==> config.mk <==
export PLATFORM = asap7
export DESIGN_NAME = mcpu_alu_unit
export DESIGN_NICKNAME = d
export VERILOG_FILES = /design/src/rtl/mcpu_alu_pkg.sv /design/src/rtl/mcpu_rsp_fifo.sv /design/src/rtl/mcpu_alu_unit.sv
export SDC_FILE = /design/constraint.sdc
export NUM_CORES = 1
export LEC_CHECK = 0
export ABC_AREA = 0
export BUFFER_PORTS_ARGS = -buffer_cell BUFx2_ASAP7_75t_R
export CORE_MARGIN = 1
export CORE_UTILIZATION = 55
export CORNER = TC
export CTS_CLUSTER_SIZE = 20
export DETAILED_ROUTE_END_ITERATION = 10
export PLACE_DENSITY = 0.79
export SLEW_MARGIN = 40
export SYNTH_ARGS = -nofsm -noshare
export SYNTH_HDL_FRONTEND = slang
export SYNTH_SLANG_ARGS = --single-unit
export TNS_END_PERCENT = 50
==> constraint.sdc <==
# times in ps, capacitances in fF
create_clock -name clk -period 490 [get_ports clk]
set_input_delay 24.5 -clock clk [delete_from_list [all_inputs] [get_ports clk]]
set_output_delay 24.5 -clock clk [all_outputs]
set_load 1 [all_outputs]
==> src/rtl/mcpu_alu_pkg.sv <==
// Shared definitions for the MCPU ALU execution unit.
// Opcode map and the default-size response bundle.
package mcpu_alu_pkg;

    localparam logic [1:0] OP_AND = 2'b00;
    localparam logic [1:0] OP_OR  = 2'b01;
    localparam logic [1:0] OP_XOR = 2'b10;
    localparam logic [1:0] OP_ADD = 2'b11;

    localparam int DEF_WORD_SIZE = 8;
    localparam int DEF_TAG_SIZE  = 4;

    typedef struct packed {
        logic [DEF_WORD_SIZE-1:0] out;
        logic                     overflow;
        logic [DEF_TAG_SIZE-1:0]  tag;
    } alu_rsp_t;

endpackage

==> src/rtl/mcpu_rsp_fifo.sv <==
// In-order response FIFO with cleared storage on reset.
// Caller guarantees no push when full and no pop when empty.
module mcpu_rsp_fifo
    import mcpu_alu_pkg::*;
#(
    parameter int WIDTH = 13,
    parameter int DEPTH = 4,
    localparam int PW = $clog2(DEPTH),
    localparam int CW = PW + 1
) (
    input  logic             clk,
    input  logic             reset,
    input  logic             i_push,
    input  logic             i_pop,
    input  logic [WIDTH-1:0] i_wdata,
    output logic [WIDTH-1:0] o_head,
    output logic [CW-1:0]    o_count
);

    logic [WIDTH-1:0] r_mem [DEPTH];
    logic [PW-1:0]    r_wr_ptr;
    logic [PW-1:0]    r_rd_ptr;
    logic [CW-1:0]    r_count;

    // Storage, pointers and occupancy; pointers wrap at DEPTH.
    always_ff @(posedge clk) begin
        if (reset) begin
            for (int i = 0; i < DEPTH; i++) begin
                r_mem[i] <= '0;
            end
            r_wr_ptr <= '0;
            r_rd_ptr <= '0;
            r_count  <= '0;
        end else begin
            if (i_push) begin
                r_mem[r_wr_ptr] <= i_wdata;
                r_wr_ptr        <= r_wr_ptr + 1'b1;
            end
            if (i_pop) begin
                r_rd_ptr <= r_rd_ptr + 1'b1;
            end
            if (i_push && !i_pop) begin
                r_count <= r_count + 1'b1;
            end else if (!i_push && i_pop) begin
                r_count <= r_count - 1'b1;
            end
        end
    end

    assign o_head  = r_mem[r_rd_ptr];
    assign o_count = r_count;

endmodule

==> src/rtl/mcpu_alu_unit.sv <==
// Handshaked, registered MCPU ALU with an in-order tagged
// response FIFO guarded by credit-based request flow control.
module mcpu_alu_unit
    import mcpu_alu_pkg::*;
#(
    parameter int CMD_SIZE   = 2,
    parameter int WORD_SIZE  = 8,
    parameter int TAG_SIZE   = 4,
    parameter int FIFO_DEPTH = 4
) (
    input  logic                 clk,
    input  logic                 reset,
    input  logic                 req_valid,
    output logic                 req_ready,
    input  logic [CMD_SIZE-1:0]  req_opcode,
    input  logic [WORD_SIZE-1:0] req_r1,
    input  logic [WORD_SIZE-1:0] req_r2,
    input  logic [TAG_SIZE-1:0]  req_tag,
    output logic                 rsp_valid,
    input  logic                 rsp_ready,
    output logic [WORD_SIZE-1:0] rsp_out,
    output logic                 rsp_overflow,
    output logic [TAG_SIZE-1:0]  rsp_tag,
    output logic                 busy,
    output logic [7:0]           ovf_count
);

    localparam int CW    = $clog2(FIFO_DEPTH) + 1;
    localparam int RSP_W = WORD_SIZE + 1 + TAG_SIZE;

    typedef struct packed {
        logic [WORD_SIZE-1:0] out;
        logic                 overflow;
        logic [TAG_SIZE-1:0]  tag;
    } rsp_t;

    logic                 r_stage_valid;
    logic [CMD_SIZE-1:0]  r_op;
    logic [WORD_SIZE-1:0] r_r1;
    logic [WORD_SIZE-1:0] r_r2;
    logic [TAG_SIZE-1:0]  r_tag;
    logic [7:0]           r_ovf_count;

    logic                 w_accept;
    logic                 w_pop;
    logic [CW-1:0]        w_fifo_count;
    logic [CW:0]          w_credit;
    logic [WORD_SIZE-1:0] w_sum;
    logic [WORD_SIZE-1:0] w_res;
    logic                 w_ovf;
    rsp_t                 w_wdata;
    rsp_t                 w_head;

    // Entries in flight (stage + FIFO) must stay below depth to accept.
    assign w_credit  = {1'b0, w_fifo_count}
                     + {{CW{1'b0}}, r_stage_valid};
    assign req_ready = w_credit < (CW+1)'(FIFO_DEPTH);
    assign w_accept  = req_valid && req_ready;
    assign w_pop     = rsp_valid && rsp_ready;

    // Stage register: capture accepted request, drains every cycle.
    always_ff @(posedge clk) begin
        if (reset) begin
            r_stage_valid <= 1'b0;
            r_op          <= '0;
            r_r1          <= '0;
            r_r2          <= '0;
            r_tag         <= '0;
        end else begin
            r_stage_valid <= w_accept;
            if (w_accept) begin
                r_op  <= req_opcode;
                r_r1  <= req_r1;
                r_r2  <= req_r2;
                r_tag <= req_tag;
            end
        end
    end

    // ALU result and signed overflow from the stage register.
    always_comb begin
        w_sum = r_r1 + r_r2;
        w_res = '0;
        w_ovf = 1'b0;
        unique case (r_op)
            OP_AND: w_res = r_r1 & r_r2;
            OP_OR:  w_res = r_r1 | r_r2;
            OP_XOR: w_res = r_r1 ^ r_r2;
            OP_ADD: begin
                w_res = w_sum;
                w_ovf = (r_r1[WORD_SIZE-1] == r_r2[WORD_SIZE-1])
                     && (w_sum[WORD_SIZE-1] != r_r1[WORD_SIZE-1]);
            end
        endcase
    end

    assign w_wdata = '{out: w_res, overflow: w_ovf, tag: r_tag};

    mcpu_rsp_fifo #(
        .WIDTH (RSP_W),
        .DEPTH (FIFO_DEPTH)
    ) u_fifo (
        .clk     (clk),
        .reset   (reset),
        .i_push  (r_stage_valid),
        .i_pop   (w_pop),
        .i_wdata (w_wdata),
        .o_head  (w_head),
        .o_count (w_fifo_count)
    );

    // Saturating count of overflowed responses handed downstream.
    always_ff @(posedge clk) begin
        if (reset) begin
            r_ovf_count <= '0;
        end else if (w_pop && w_head.overflow && r_ovf_count != 8'hFF) begin
            r_ovf_count <= r_ovf_count + 8'd1;
        end
    end

    assign rsp_valid    = w_fifo_count != '0;
    assign rsp_out      = w_head.out;
    assign rsp_overflow = w_head.overflow;
    assign rsp_tag      = w_head.tag;
    assign busy         = r_stage_valid || rsp_valid;
    assign ovf_count    = r_ovf_count;

endmodule

# --- Word-level counts from Yosys, hierarchy flattened ---
# Memory sizes are Yosys's and may differ from the RTL's. A register that Yosys moved wholly into a read port is not among the register bits.
# Index checks and enable logic that the tools add are counted.
word_totals:
  memories: 1
  wordCells: 55
  register_bits: 38
  in_bits: 26
  mem_bits_ro: 0
  latchBits: 0
  ramBits: 52
  output_inout_bits: 24
classes:
  n_eq_ne: 6
  mux: 14
  shift: 0
  n_div: 0
  addsub: 7
  n_mul: 0
  bitwise_logic: 3
  reduce_logical: 14
  order_cmp: 1
memory_table:
  columns: ["memory", "depth", "word_bits", "read_ports", "rd_ports_with_merged_regs", "write_ports", "line", "text"]
  rows:
  - ["u_fifo.r_mem", 4, 13, 1, 1, 4, "mcpu_rsp_fifo.sv:20", "logic [WIDTH-1:0] r_mem [DEPTH];"]
op_table:
  columns: ["op", "count"]
  rows:
  - ["8-bit one-hot mux with 4 select lines", 1]
  - ["13-bit two-way mux", 1]
  - ["13-bit OR reduction", 1]
  - ["8-bit by 1-bit adder with 8-bit output, second input constant", 1]
  - ["8-bit adder", 1]
  - ["8-bit bitwise AND", 1]
  - ["8-bit inequality test, second input constant", 1]
  - ["8-bit bitwise OR", 1]
  - ["8-bit XOR", 1]
  - ["1-bit logical AND", 7]
  - ["1-bit two-way mux", 7]
  - ["2-bit two-way mux", 3]
  - ["3-bit two-way mux", 2]
  - ["2-bit by 1-bit adder with 2-bit output, second input constant", 2]
  - ["3-bit by 1-bit adder with 4-bit output", 1]
  - ["2-bit equality test, second input constant", 2]
  - ["4-bit by 3-bit less-than comparator with 1-bit output, second input constant", 1]
  - ["3-bit by 1-bit adder with 3-bit output, second input constant", 1]
  - ["3-bit nonzero test", 1]
  - ["3-bit by 1-bit subtractor with 3-bit output, second input constant", 1]
  - ["2-bit by 1-bit equality test with 1-bit output, second input constant", 1]
  - ["1-bit zero test", 2]
  - ["2-bit zero test", 1]
  - ["2-bit nonzero test", 1]
  - ["other kinds (3)", 3]

# --- Depth between registers and ports, before layout ---
# Gate-level depths: netlist of run 1.
logic_depth:
  depth_word: 5
  ltp_mapped: 8
  ltp_nobuf: 8

# --- Modules after synthesis ---
# A second synthesis of run 1 with hierarchy kept.
hier_totals:
  cells_unflattened: 559
  area_unflattened_um2: 71.442
modules_own_cells:
  columns: ["mod", "area_each_um2", "seq_area_each_um2", "cells_per_inst", "instances"]
  rows:
  - ["mcpu_rsp_fifo", 42.209, 17.788, 318, 1]
  - ["mcpu_alu_unit", 29.233, 9.040, 241, 1]

# --- Least setup slack after synthesis of run 1 ---
# OpenSTA, ideal clock, no wires.
synth_timing:
  path_type: "register to register"
  from: "register u_fifo.r_count[1] (netlist: u_fifo.o_count[1])"
  to: "register u_fifo.r_count[2] (netlist: u_fifo.o_count[2])"
  period_less_slack_ps: 295.3
  path_stages_with_launch: 9
  required_ps: 472.8
  setup_ps: 17.2
  setup_slack_ps: 194.7
  n_path_buf: 0
  t_arrival_ps: 278.1
  cell_sequence: "DFFHQNx1 -> NAND3x1 -> NAND2x1 -> AND2x2 -> FAx1 -> NAND2x1 -> OA21x2 -> XOR2x2 -> AND2x2"
synth_via:
  elab_chain_cells: 5
  word_cells_on_any_way: 10
  classes_between: "add/sub: 2; mux: 2; reduce/logical: 6"
synth_rtl:
  columns: ["item", "line", "text"]
  rows:
  - ["start, declared", "mcpu_rsp_fifo.sv:23", "logic [CW-1:0] r_count;"]
  - ["start signal, assigned", "mcpu_rsp_fifo.sv:43", "r_count <= r_count + 1'b1;"]
  - ["start signal, assigned", "mcpu_rsp_fifo.sv:45", "r_count <= r_count - 1'b1;"]
  - ["3-bit nonzero test (*)", "mcpu_alu_unit.sv:121", "assign rsp_valid = w_fifo_count != '0;"]
  - ["via rsp_valid", "mcpu_alu_unit.sv:19", "output logic rsp_valid,"]
  - ["1-bit logical AND (*)", "mcpu_alu_unit.sv:59", "assign w_pop = rsp_valid && rsp_ready;"]
  - ["1-bit zero test", "mcpu_rsp_fifo.sv:42", "if (i_push && !i_pop) begin"]
  - ["1-bit logical AND", "mcpu_rsp_fifo.sv:42", null]
  - ["3-bit two-way mux or 2-bit nonzero test (tied branches)", null, null]
# Mark *: on every way through the listed nets, which the timed path passes. The rest lies on a longest branch. The select of a mux whose other input is x is not followed.
# A chain may end at the register's enable or synchronous reset.

==> flow_metrics.env, run 1 <==
export IMPL_worstReg2RegEnd="ovf_count[6]"
export IMPL_root_buffer="BUFx4"
export IMPL_syn_mean_instance_area_um2=0.129
export IMPL_async_flop_share=0
export IMPL_antenna_left=0
export IMPL_cts_buffers=9
export IMPL_cts_setup_buffers=0
export IMPL_min_delay_start="req_r1[1]"
export IMPL_fin_util=0.606
export IMPL_leakage_nw=71.7
export IMPL_power_density_nw_per_um2=8400
export IMPL_coreArea_um2=130
export IMPL_synth_common_cells="DFFHQNx1 (92), INVx1 (55), OA211x2 (50)"
export IMPL_post_drt_wl_per_cell_um=1.78
export IMPL_clkTransAtPathRegs_ps=26
export IMPL_syn_inst=564
export IMPL_detail_route_vias_per_cell=7.04
export IMPL_totalWireLength_mm=1.24
export IMPL_cap_violations=0
export IMPL_num_vias=4915
export IMPL_clock_skew_final_ps=3.85
export IMPL_die_w_um=13.5
export IMPL_cts_resized=0
export IMPL_cts_tree="built"
export IMPL_synth_most_common_cell="DFFHQNx1"
export IMPL_grt_max_degree=37
export IMPL_fin_tns_setup_ps=0
export IMPL_critPathKind="reg2out"
export IMPL_grt_pass1_wl_mm=2.06
export IMPL_synth_area_top_cells="DFFHQNx1 (37%), OA211x2 (8.0%), OAI21x1 (5.9%), AO21x1 (5.9%), NAND2x1 (5.5%)"
export IMPL_status="complete, no violations"
export IMPL_period_needed_ps=371
export IMPL_grt_use_total=0.0864
export IMPL_end_kind="primary output"
export IMPL_hold_path_depth=3
export IMPL_dieArea_um2=182
export IMPL_synth_seq_cells=92
export IMPL_fill_cells=675
export IMPL_maxSlewHeadroom=0.467
export IMPL_max_slew_worst_pin_slew_ps=171
export IMPL_place_congestion=0.541
export IMPL_vdd_drop_max_mv=2.53
export IMPL_antenna_cells=0
export IMPL_ys_warn_count=1
export IMPL_reg2regPathDepth=6
export IMPL_wl_m3_um=631
export IMPL_hold_buffers=25
export IMPL_grt_overflow_total=0
export IMPL_r2r_slack_ps=139
export IMPL_synthesis_nets=591
export IMPL_clkSinkCount=92
export IMPL_yosys_area_top_type_share=0.370
export IMPL_ys_seq_area_frac=0.370
export IMPL_worstPathArrival_ps=346
export IMPL_hold_class="in2reg"
export IMPL_required_ps=466
export IMPL_finalMaxSlewViolations=0
export IMPL_post_route_period_util=0.757
export IMPL_initial_core_util=0.559
export IMPL_clock_latency_ps=65
export IMPL_pin_count=50
export IMPL_die_h_um=13.5
export IMPL_drc=0
export IMPL_setup_violations=0
export IMPL_nets=636
export IMPL_ys_flop_type="DFFHQNx1"
export IMPL_hold_viol_final=0
export IMPL_grt_pass1_vias=4657
export IMPL_rsz0062_at_grt="no"
export IMPL_max_freq_ghz=2.70
export IMPL_dr_pass1_iters=5
export IMPL_hpwl_um=888
export IMPL_wl_m2_um=492
export IMPL_drt_iter0_markers=123
export IMPL_yosysTopAreaCell="DFFHQNx1"
export IMPL_ys_types=38
export IMPL_htreeDepth=3
export IMPL_m4_length_um=83
export IMPL_whs_endpoint="r_r1[1]"
export IMPL_power_w=0.000661
export IMPL_worstSetupStartpointType="flop"
export IMPL_clock_path_buffers=2
export IMPL_area_delta_synth_final_pct=8.44
export IMPL_crit_path_max_fanout=36
export IMPL_syn_area_um2=72.5
export IMPL_layout_drive_gt1_share=0.376
export IMPL_portBuffers=49
export IMPL_row_count=42
## worst max-delay path, cell delays in order, from the launching register on
cell and delay, ps:
DFFHQNx2 96, BUFx3 66, NAND2x1 16, OA211x2 39
AO21x1 24, BUFx2 21
## layer usage
layer | track usage | vias up | part of all wire
M1 | - | 2030 | -
M2 | 0.192 | 2647 | 0.40
M3 | 0.178 | 203 | 0.51
M4 | 0.0219 | 35 | 0.067
M5 | 0.0279 | 0 | 0.025
M6 | 0 | 0 | 0
M7 | 0 | - | 0
## logic make-up (layout without fill, tap and decap cells)
logic type,count (synthesis),after routing,synth area share
fa+ha+maj,5,5,0.0101
flops,92,92,0.370
buf+inv,101,151,0.0884
simple gates,154,154,0.195
xor+xnor,17,17,0.0376
compound gates,195,195,0.299
## cell usage in the layout (no fill, tap or decap), drive strengths merged
master / count
AND2: 18
AND3: 9
AND4: 2
AND5: 2
AO21: 49
AO22: 3
AO221: 1
AO31: 1
AO32: 7
AOI21: 7
AOI211: 3
BUF: 93
DFFHQN: 92
FA: 1
INV: 58
MAJ: 4
NAND2: 46
NAND3: 1
NOR2: 27
NOR3: 4
OA21: 28
OA211: 50
OA22: 1
OA221: 1
OA222: 1
OAI21: 37
OAI22: 6
OR2: 10
OR3: 31
OR4: 4
XNOR2: 8
XOR2: 9
## state kept, by name, indices dropped and copies added, names as in the netlist, named ones only
name,count
r_r1,8
u_fifo.o_count,3
u_fifo.r_mem,52
u_fifo.r_rd_ptr,2
r_stage_valid,1
r_op,2
ovf_count,8
u_fifo.r_wr_ptr,2
r_r2,8
r_tag,4
## through the flow
stage | area (µm²) | cells | hold WS, ps | worst slack, ps
final | 78.7 | 698 | 5.36 | 119
after global placement | 74.9 | 655 | 52.4 | 144
after global routing | 78.7 | 698 | 0.109 | 105
after floorplan | 72.5 | 564 | 27.1 | 195
after detailed placement | 74.9 | 655 | 52.9 | 139
after CTS | 78.4 | 696 | 3.27 | 124
## where the power goes
group	switching [W]	total, W	internal (W)
clock network	0.0000737	0.000126	0.0000523
logic	0.000106	0.000221	0.000115
registers	0.0000486	0.000314	0.000265
total	0.000228	0.000661	0.000432
## final cells by class
class,count,area (µm²),share of cell area
timing repair buffer,80,6.04,0.0767
inverter,55,2.41,0.0306
tap,84,2.45,0.0311
clock inverter,3,0.248,0.00315
sequential,92,26.8,0.341
multi-input combinational,371,39.3,0.500
clock buffer,13,1.39,0.0176
## worst max path at each step
stage                     slack [ps]                end         startpoint
after detailed placement         139       ovf_count[6]               flop
after floorplan                  195  u_fifo.o_count[2]  u_fifo.o_count[1]
after CTS                        124         rsp_out[7]               flop
final                            119         rsp_out[5]               flop
after global routing             105         rsp_out[5]               flop
after global placement           144       ovf_count[6]               flop
No activity file was read; power rests on OpenSTA's default activity.
==> inputs of run 2 (changes only) <==
- CORE_UTILIZATION: 55 -> 54
- PLACE_DENSITY: 0.79 -> 0.81
- clock period: 490 -> 310 ps (I/O delays scaled with it)
==> run 2 against run 1 <==
Compared with the run above: utilization increased by 2.3 points; first-iteration DRC count increased by 33%; via count increased by 6.4%; total power increased by 68%; clock-buffer cell count unchanged; die area increased by 1.6%; non-clock buffer count increased by 41; sequential cell count unchanged.
==> flow_metrics.env, run 2 (synthesized netlist as in run 1, its figures left out) <==
export IMPL_leakage_nw=76.4
export IMPL_hold_viol_final=0
export IMPL_cap_violations=0
export IMPL_power_w=0.00111
export IMPL_r2r_slack_ps=12
export IMPL_worstPathArrival_ps=285
export IMPL_mostFrequentLayoutCells="BUFx2 (97), DFFHQNx1 (91), INVx1 (55)"
export IMPL_dieArea_um2=185
export IMPL_initial_core_util=0.554
export IMPL_maxSlewHeadroom=0.576
export IMPL_fin_tns_setup_ps=0
export IMPL_place_congestion=0.551
export IMPL_fill_cells=663
export IMPL_rr_startpoint="r_r2[2]"
export IMPL_htreeDepth=3
export IMPL_worstReg2RegEnd="u_fifo.r_mem[2][9]"
export IMPL_die_w_um=13.6
export IMPL_antenna_cells=0
export IMPL_hold_class="in2reg"
export IMPL_largest_reg_flops=52
export IMPL_grt_use_total=0.0887
export IMPL_antenna_left=0
export IMPL_status="complete, no violations"
export IMPL_area_delta_synth_final_pct=13.6
export IMPL_finalMaxSlewViolations=0
export IMPL_end_kind="primary output"
export IMPL_final_common_cell="BUFx2"
export IMPL_cts_tree="built"
export IMPL_worstSetupStartpointType="flop"
export IMPL_power_density_nw_per_um2=13500
export IMPL_drt_iter0_markers=163
export IMPL_hold_path_depth=4
export IMPL_max_freq_ghz=3.33
export IMPL_rsz0062_at_grt="no"
export IMPL_reg2regPathDepth=6
export IMPL_clock_skew_final_ps=4.09
export IMPL_layout_drive_gt1_share=0.415
export IMPL_clkTransAtPathRegs_ps=28
export IMPL_vdd_drop_max_mv=4.94
export IMPL_num_vias=5229
export IMPL_period_needed_ps=300
export IMPL_hpwl_um=923
export IMPL_row_count=42
export IMPL_crit_path_max_fanout=48
export IMPL_portBuffers=49
export IMPL_grt_overflow_total=0
export IMPL_post_route_period_util=0.969
export IMPL_critPathKind="reg2out"
export IMPL_dr_pass1_iters=3
export IMPL_die_h_um=13.6
export IMPL_nets=677
export IMPL_grt_max_degree=49
export IMPL_drc=0
export IMPL_totalWireLength_mm=1.30
export IMPL_grt_pass1_vias=4791
export IMPL_detail_route_vias_per_cell=7.08
export IMPL_whs_endpoint="ovf_count[0]"
export IMPL_setup_violations=0
export IMPL_grt_pass1_wl_mm=2.13
export IMPL_max_slew_worst_pin_slew_ps=136
export IMPL_coreArea_um2=131
export IMPL_clkSinkCount=92
export IMPL_cts_buffers=9
export IMPL_regMostFlops="u_fifo.r_mem"
export IMPL_min_delay_start="rsp_ready"
export IMPL_holdWs_ps=2.52
export IMPL_pin_count=50
export IMPL_clock_latency_ps=65
export IMPL_post_drt_wl_per_cell_um=1.76
export IMPL_root_buffer="BUFx4"
export IMPL_clock_path_buffers=2
export IMPL_required_ps=295
==> run 2: cell types whose count changed in the layout (fill, tap and decap cells not counted) <==
cell    delta
BUFx2     +21
INVx6      +1
BUFx3     +17
BUFx24     +1
BUFx4f     +2
INVx3      -1
==> run 2: how the worst max path moves through the flow <==
stage	depth (start not counted)	end
after floorplan	8	u_fifo.o_count[2]
after global placement	6	u_fifo.r_mem[1][4]
after detailed placement	6	u_fifo.r_mem[1][4]
after CTS	5	rsp_out[5]
after global routing	5	rsp_tag[2]
final	4	rsp_tag[2]
==> run 2: area by class of cell <==
class	count	area (µm²)	area share
multi-input cells	371	39.3	0.477
flip-flops and latches	92	26.8	0.326
repair buffers	121	9.40	0.114
well taps	84	2.45	0.0297
inverters	55	2.41	0.0292
clock buffers	13	1.71	0.0207
clock inverters	3	0.292	0.00354
==> run 2: stage by stage <==
step           utilization  setup WS [ps]  instances  cell area (µm²)
5_1_grt              0.629          0.975        739             82.4
3_5_place_dp         0.586           13.1        675             76.8
3_3_place_gp         0.586           18.8        675             76.8
6_report             0.629           9.52        739             82.4
4_1_cts              0.628           5.60        739             82.3
2_1_floorplan            -           14.7        564             72.5
==> run 2: where the power goes <==
part           leakage [nW]  switching (W)  internal (W)
Combinational          53.4       0.000201      0.000208
Clock                  2.56       0.000123      0.000108
Sequential             20.5      0.0000528      0.000419
Total                  76.4       0.000377      0.000735
==> run 2: routing by layer <==
layer,routed length (µm),vias to the layer above,global-route usage
M1,-,2111,-
M2,483,2828,0.192
M3,681,255,0.192
M4,111,35,0.0200
M5,27,0,0.0248
M6,0,0,0
M7,0,-,0
==> run 2: worst max-delay path, stage by stage, from the launching register on <==
cell      delay [ps]
DFFHQNx2          76
BUFx10            42
OA211x2           46
AO21x1            23
BUFx2             20
==> run 2: what timing repair did <==
action / in CTS / in global routing
hold buffers: 48 / 0
resized for setup: 4 / 2
setup endpoints to repair: 12 / 10
setup buffers: 0 / 0
endpoints found under the hold margin: 24 / 0
